File: config.mk
export PLATFORM = asap7
export DESIGN_NAME = asm_endereco_atual_flat
export DESIGN_NICKNAME = d
export VERILOG_FILES = /design/src/rtl/asm_endereco_atual_if.sv /design/src/rtl/asm_endereco_atual.sv /design/src/flat_wrapper.sv
export SDC_FILE = /design/constraint.sdc
export NUM_CORES = 1
export LEC_CHECK = 0
export ABC_AREA = 1
export BUFFER_PORTS_ARGS = -buffer_cell BUFx2_ASAP7_75t_R
export CORE_ASPECT_RATIO = 0.7
export CORE_MARGIN = 2
export CORE_UTILIZATION = 55
export CORNER = WC
export CTS_BUF_LIST = BUFx8_ASAP7_75t_R
export DETAILED_ROUTE_END_ITERATION = 8
export GPL_ROUTABILITY_DRIVEN = 1
export PLACE_DENSITY = 0.79
export RECOVER_POWER = 50
export SYNTH_ARGS = -nofsm -noshare
export SYNTH_HDL_FRONTEND = slang
export SYNTH_SLANG_ARGS = --single-unit
File: constraint.sdc
# times in ps, capacitances in fF
create_clock -name clk -period 990 [get_ports clk]
set_input_delay 148.5 -clock clk [delete_from_list [all_inputs] [get_ports clk]]
set_output_delay 148.5 -clock clk [all_outputs]
set_load 10 [all_outputs]
File: src/rtl/asm_endereco_atual_if.sv
// Bus between the control/button logic and the playback address generator.
// The master drives the seek buttons, enable and PCM byte; the slave returns
// the PCM address, the seconds offset for the display and the next-song pulse.
interface asm_endereco_atual_if #(
  parameter int ADDR_W = 22
);

  logic              count;
  logic              passa_10s;
  logic              volta_10s;
  logic              passa_30s;
  logic              volta_30s;
  logic [7:0]        current_value;
  logic [ADDR_W-1:0] endereco;
  logic signed [8:0] time_adder;
  logic              prox_musica;

  modport master (
    output count,
    output passa_10s,
    output volta_10s,
    output passa_30s,
    output volta_30s,
    output current_value,
    input  endereco,
    input  time_adder,
    input  prox_musica
  );

  modport slave (
    input  count,
    input  passa_10s,
    input  volta_10s,
    input  passa_30s,
    input  volta_30s,
    input  current_value,
    output endereco,
    output time_adder,
    output prox_musica
  );

endinterface

File: src/rtl/asm_endereco_atual.sv
// Playback address generator for the music player.
// Advances the PCM read address while enabled, applies +/-10 s and +/-30 s
// seeks on button rising edges, and on the end-of-song byte (0) rewinds the
// address and pulses a next-song request. All outputs are registered.
module asm_endereco_atual #(
  parameter int ADDR_W          = 22,
  parameter int SAMPLES_PER_SEC = 16000
) (
  input  logic                 clk,
  input  logic                 reset,
  asm_endereco_atual_if.slave  bus
);

  // One extra bit so forward sums can be compared against the top address
  // without overflowing.
  localparam int AW1 = ADDR_W + 1;
  localparam logic [ADDR_W:0] JUMP_10  = AW1'(10 * SAMPLES_PER_SEC);
  localparam logic [ADDR_W:0] JUMP_30  = AW1'(30 * SAMPLES_PER_SEC);
  localparam logic [ADDR_W:0] MAX_ADDR = {1'b0, {ADDR_W{1'b1}}};

  typedef enum logic [0:0] {
    ST_PLAY = 1'b0,
    ST_FIM  = 1'b1
  } state_t;

  state_t            r_state;
  state_t            w_state_nxt;

  logic [ADDR_W-1:0] r_endereco;
  logic [ADDR_W-1:0] w_endereco_nxt;
  logic signed [8:0] r_time_adder;
  logic signed [8:0] w_time_adder_nxt;
  logic              r_prox_musica;
  logic              w_prox_musica_nxt;

  logic              r_p10_d;
  logic              r_v10_d;
  logic              r_p30_d;
  logic              r_v30_d;

  logic              w_ev_p10;
  logic              w_ev_v10;
  logic              w_ev_p30;
  logic              w_ev_v30;

  logic              w_has_ev;
  logic              w_fwd;
  logic [ADDR_W:0]   w_jump_amt;
  logic signed [8:0] w_jump_sec;
  logic [ADDR_W:0]   w_fwd_sum;
  logic [ADDR_W:0]   w_bwd_diff;
  logic              w_jump_ok;

  // Rising edges of the seek buttons; a held press fires only once.
  assign w_ev_p10 = bus.passa_10s & ~r_p10_d;
  assign w_ev_v10 = bus.volta_10s & ~r_v10_d;
  assign w_ev_p30 = bus.passa_30s & ~r_p30_d;
  assign w_ev_v30 = bus.volta_30s & ~r_v30_d;

  assign w_fwd_sum  = {1'b0, r_endereco} + w_jump_amt;
  assign w_bwd_diff = {1'b0, r_endereco} - w_jump_amt;

  // Pick the single highest-priority seek event of this cycle.
  always_comb begin
    w_has_ev   = 1'b0;
    w_fwd      = 1'b0;
    w_jump_amt = '0;
    w_jump_sec = 9'sd0;
    if (w_ev_p30) begin
      w_has_ev   = 1'b1;
      w_fwd      = 1'b1;
      w_jump_amt = JUMP_30;
      w_jump_sec = 9'sd30;
    end else if (w_ev_v30) begin
      w_has_ev   = 1'b1;
      w_fwd      = 1'b0;
      w_jump_amt = JUMP_30;
      w_jump_sec = -9'sd30;
    end else if (w_ev_p10) begin
      w_has_ev   = 1'b1;
      w_fwd      = 1'b1;
      w_jump_amt = JUMP_10;
      w_jump_sec = 9'sd10;
    end else if (w_ev_v10) begin
      w_has_ev   = 1'b1;
      w_fwd      = 1'b0;
      w_jump_amt = JUMP_10;
      w_jump_sec = -9'sd10;
    end else begin
      w_has_ev   = 1'b0;
    end
  end

  // A jump is only taken if it stays inside the address space; out-of-range
  // seeks are refused rather than clamped.
  always_comb begin
    w_jump_ok = 1'b0;
    if (w_fwd) begin
      w_jump_ok = (w_fwd_sum <= MAX_ADDR);
    end else begin
      w_jump_ok = ({1'b0, r_endereco} >= w_jump_amt);
    end
  end

  // Next state and next output values of the playback FSM.
  always_comb begin
    w_state_nxt       = r_state;
    w_endereco_nxt    = r_endereco;
    w_time_adder_nxt  = 9'sd0;
    w_prox_musica_nxt = 1'b0;
    case (r_state)
      ST_PLAY: begin
        if (bus.current_value == 8'd0) begin
          w_endereco_nxt    = '0;
          w_prox_musica_nxt = 1'b1;
          w_state_nxt       = ST_FIM;
        end else if (w_has_ev) begin
          // The count increment is dropped in any seek cycle.
          if (w_jump_ok) begin
            if (w_fwd) begin
              w_endereco_nxt = w_fwd_sum[ADDR_W-1:0];
            end else begin
              w_endereco_nxt = w_bwd_diff[ADDR_W-1:0];
            end
            w_time_adder_nxt = w_jump_sec;
          end else begin
            w_endereco_nxt = r_endereco;
          end
        end else if (bus.count) begin
          w_endereco_nxt = r_endereco + ADDR_W'(1);
        end else begin
          w_endereco_nxt = r_endereco;
        end
      end
      ST_FIM: begin
        w_endereco_nxt = '0;
        if (bus.current_value != 8'd0) begin
          w_state_nxt = ST_PLAY;
        end else begin
          w_state_nxt = ST_FIM;
        end
      end
      default: begin
        w_endereco_nxt = '0;
        w_state_nxt    = ST_PLAY;
      end
    endcase
  end

  // FSM state register.
  always_ff @(posedge clk) begin
    if (!reset) begin
      r_state <= ST_PLAY;
    end else begin
      r_state <= w_state_nxt;
    end
  end

  // Button history for edge detection; keeps updating in every state so a
  // press made while waiting at the end marker never fires later.
  always_ff @(posedge clk) begin
    if (!reset) begin
      r_p10_d <= 1'b0;
      r_v10_d <= 1'b0;
      r_p30_d <= 1'b0;
      r_v30_d <= 1'b0;
    end else begin
      r_p10_d <= bus.passa_10s;
      r_v10_d <= bus.volta_10s;
      r_p30_d <= bus.passa_30s;
      r_v30_d <= bus.volta_30s;
    end
  end

  // Registered outputs.
  always_ff @(posedge clk) begin
    if (!reset) begin
      r_endereco    <= '0;
      r_time_adder  <= 9'sd0;
      r_prox_musica <= 1'b0;
    end else begin
      r_endereco    <= w_endereco_nxt;
      r_time_adder  <= w_time_adder_nxt;
      r_prox_musica <= w_prox_musica_nxt;
    end
  end

  assign bus.endereco    = r_endereco;
  assign bus.time_adder  = r_time_adder;
  assign bus.prox_musica = r_prox_musica;

endmodule

File: src/flat_wrapper.sv
// flat-port wrapper written by rule: the top's interface ports become plain ports
module asm_endereco_atual_flat 
#(
  parameter int ADDR_W          = 22,
  parameter int SAMPLES_PER_SEC = 16000
)
  (clk, reset, bus_count, bus_passa_10s, bus_volta_10s, bus_passa_30s, bus_volta_30s, bus_current_value, bus_endereco, bus_time_adder, bus_prox_musica);
  asm_endereco_atual_if #(.ADDR_W(ADDR_W)) bus_i ();
  input  logic clk;
  input  logic reset;
  input wire logic [$bits(bus_i.count)-1:0] bus_count;
  input wire logic [$bits(bus_i.passa_10s)-1:0] bus_passa_10s;
  input wire logic [$bits(bus_i.volta_10s)-1:0] bus_volta_10s;
  input wire logic [$bits(bus_i.passa_30s)-1:0] bus_passa_30s;
  input wire logic [$bits(bus_i.volta_30s)-1:0] bus_volta_30s;
  input wire logic [$bits(bus_i.current_value)-1:0] bus_current_value;
  output wire logic [$bits(bus_i.endereco)-1:0] bus_endereco;
  output wire logic [$bits(bus_i.time_adder)-1:0] bus_time_adder;
  output wire logic [$bits(bus_i.prox_musica)-1:0] bus_prox_musica;
  assign bus_i.count = bus_count;
  assign bus_i.passa_10s = bus_passa_10s;
  assign bus_i.volta_10s = bus_volta_10s;
  assign bus_i.passa_30s = bus_passa_30s;
  assign bus_i.volta_30s = bus_volta_30s;
  assign bus_i.current_value = bus_current_value;
  assign bus_endereco = bus_i.endereco;
  assign bus_time_adder = bus_i.time_adder;
  assign bus_prox_musica = bus_i.prox_musica;
  asm_endereco_atual #(.ADDR_W(ADDR_W), .SAMPLES_PER_SEC(SAMPLES_PER_SEC)) u_core (.clk(clk), .reset(reset), .bus(bus_i));
endmodule
==> metrics <==
status=finished, final reports clean; Ant. Diodes=0; CP startpoint kind=primary input; Top Layer Used=M5; Final Util=63.0%; Max Clock Skew=3.38 ps; crit path kind=primary input to register; post-synthesis xor/xnor area fraction=2.62%; sw frac=49.3%; critical path, cell by cell=BUFx2 > NAND2x2 > NAND2x2 > NOR2x2 > NAND2x2 > NAND2x2 > INVx1 > OAI21x1 > AOI21x1 > NOR2x1 > AOI21x1 > OAI21x1 > AOI21x1 > NAND2x1 > AOI21x1; crit path max fanout=18; RSZ-0062 raised after global routing=no; Seq/Total Area, Yosys=19.0%; M4 routed WL=131 um; Antenna Violating Nets Remaining=0; # hold bufs at CTS=0; syn avg cell area=0.110 um^2; fin. max-slew vios=0; Max Cap Violations=0; GPL Wtd Cong=0.587; layout cell share with drive strength beyond 1=24.1%; TritonCTS clock tree=built; Pre-antenna DRT Iters=3; final hold vios=0; vias in the first global route=3536; routed wire length on M3=502 um; CP endpoint kind=register; post-synth cell types=29; global-route wire length before repair=1.73 mm; H-tree levels=2; slew margin rel.=20.5%; die height=11.9 um; DIE AREA=182 um^2; Internal Dissipation=0.0849 mW; row count=28; Synth area leader=DFFHQNx1; post-synthesis instance area=49.0 um^2; postcts setup bufs=0; total gr overflow=0; final setup vio count=0; Root Buffer=BUFx8; pwr dens=3170 nW/um^2; vias=3778; synthesis-to-layout area growth=8.60%; drt via density=7.07; setup TNS=0 ps; total power=0.169 mW; I/O Pins=47; register bit total from synthesis=32; Final WS setup=192 ps; CP peak stage delay=112 ps; drt total wl=1.07 mm; Comb pwr share=58.6%; Post-CTS Resized=0; compound-gate portion of the synthesized area=28.3%; sequential power share=25.0%; CTS sink cnt=32; crit path DAT=838 ps; die width=15.3 um; final period utilization=80.6%; GRT Total Usage=7.41%; Ys Warns=1; PortBufs=45; Clk pin slew, worst setup/hold paths=24 ps; fillers=501; drt wl/cell=2.01 um; pin count of the biggest net entering global routing=19; slowest stage cell, crit path=NOR2x2; Critical Path RT=1030 ps; area fraction of the dominant cell type after synthesis=19.0%; Pleak=595 nW; fin crit period=798 ps; nets=495; DRT iter0 DRCs=58; HPWL Detailed=902 um; later-pin clock latency in the skew report=68 ps; Syn Nets=464; VDD IR max=0.00146 V; simple-gate share of the synthesized area=38.2%; Mapped Cells=446; part of the power in the clock network=16.4%; pre-CTS setup slack=130 ps; Starting Density=58.0%; hold crit path type=register to register; fmax=1.25 GHz; largest family of logic cells by synthesized area=simple AND/OR/NAND/NOR gates; synth top area cells=DFFHQNx1 19%, NAND2x1 12%, AOI21x1 11%; M2 WL=406 um; Worst Tran Pin Value=254 ps; Net Sw Power=0.0832 mW; # DRC=0; core area=84.5 um^2; clock buffer count from CTS=5; Max Root-Sink Buffers=2; Adder-Cell Fraction of Synth Area=2.05%
-- synth_stat cells (all sizes together) --
library cell	number
AND3	24
AO21	29
NAND3	10
OA211	2
AOI21	48
INV	60
AND4	5
TIELO	1
NOR2	42
MAJ	3
NAND2	75
XOR2	8
AND5	1
OR2	2
OR3	4
AND2	18
OA21	9
AOI22	2
AOI221	1
BUF	24
NOR3	8
OAI21	35
DFFHQN	32
FA	3
-- final cells by class --
type	instances	area, um^2	area share (%)
multi-input cells	329	34.9	65.5
flip-flops and latches	32	9.33	17.5
repair buffers	48	3.50	6.58
inverters	60	2.68	5.04
well taps	56	1.63	3.07
clock buffers	5	0.875	1.64
clock inverters	3	0.277	0.521
tie cells	1	0.0437	0.0822
-- per-stage QoR --
stage	std cells	hold WS [ps]	area, um^2
6_report	534	89.7	53.2
4_1_cts	534	89.1	53.2
3_5_place_dp	526	85.9	52.1
3_3_place_gp	526	87.7	52.1
2_1_floorplan	446	83.4	49.0
5_1_grt	534	93.0	53.2
-- placed cells by master, fill, tap and decap left out, types with 10 or more instances in the layout --
master,count
AO21x1,29
AND2x2,18
AOI21x1,48
OAI21x1,35
NAND3x1,10
INVx1,56
NOR2x1,37
AND3x1,24
BUFx2,48
DFFHQNx1,32
NAND2x1,67
-- worst max-delay path, delay by kind of cell --
kind | cells | cell delay, ps
AOI/OAI and AO/OA | 6 | 246
and+or+nand+nor | 7 | 367
buffers and inverters | 2 | 63
-- logic make-up after synthesis --
group | after synthesis
AOI/OAI and AO/OA | 126
xor gates and xnor gates | 8
adders and majority gates | 6
buffers and inverters | 84
DFF | 32
other | 1
and+or+nand+nor | 189
-- power groups by stage --
stage / Sequential [mW] / Clock [mW] / Combinational [mW]
floorplan: 0.0403 / 0 / 0.0903
global placement: 0.0432 / 0 / 0.0979
detailed placement: 0.0433 / 0 / 0.0986
CTS: 0.0423 / 0.0278 / 0.0988
global route: 0.0425 / 0.0289 / 0.103
finish: 0.0422 / 0.0277 / 0.0988
-- sequential cells by signal, indices dropped and copies added, names as in the netlist --
| name | count |
|---|---|
| u_core.bus.endereco | 22 |
| u_core.bus.time_adder | 4 |
| u_core.bus.prox_musica | 1 |
| u_core.r_p10_d | 1 |
| u_core.r_p30_d | 1 |
| u_core.r_state | 1 |
| u_core.r_v10_d | 1 |
| u_core.r_v30_d | 1 |
-- worst paths after layout --
kind	startpoint	end	slack, ps	depth (start not counted)
max	bus_passa_30s	u_core.bus.endereco[13]	192	15
min	u_core.bus.endereco[7]	u_core.bus.endereco[7]	90	1
max reg2reg	u_core.r_v30_d	u_core.bus.endereco[13]	202	14
min reg2reg	u_core.bus.endereco[7]	u_core.bus.endereco[7]	90	1
-- per-layer routing --
layer | GRT usage [%] | vias to the layer above
M6 | 0 | 0
M7 | 0 | -
M5 | 1.74 | 0
M1 | - | 1501
M2 | 17.4 | 1996
M4 | 2.49 | 41
M3 | 14.2 | 240
Power figures use the tool's default switching activity.
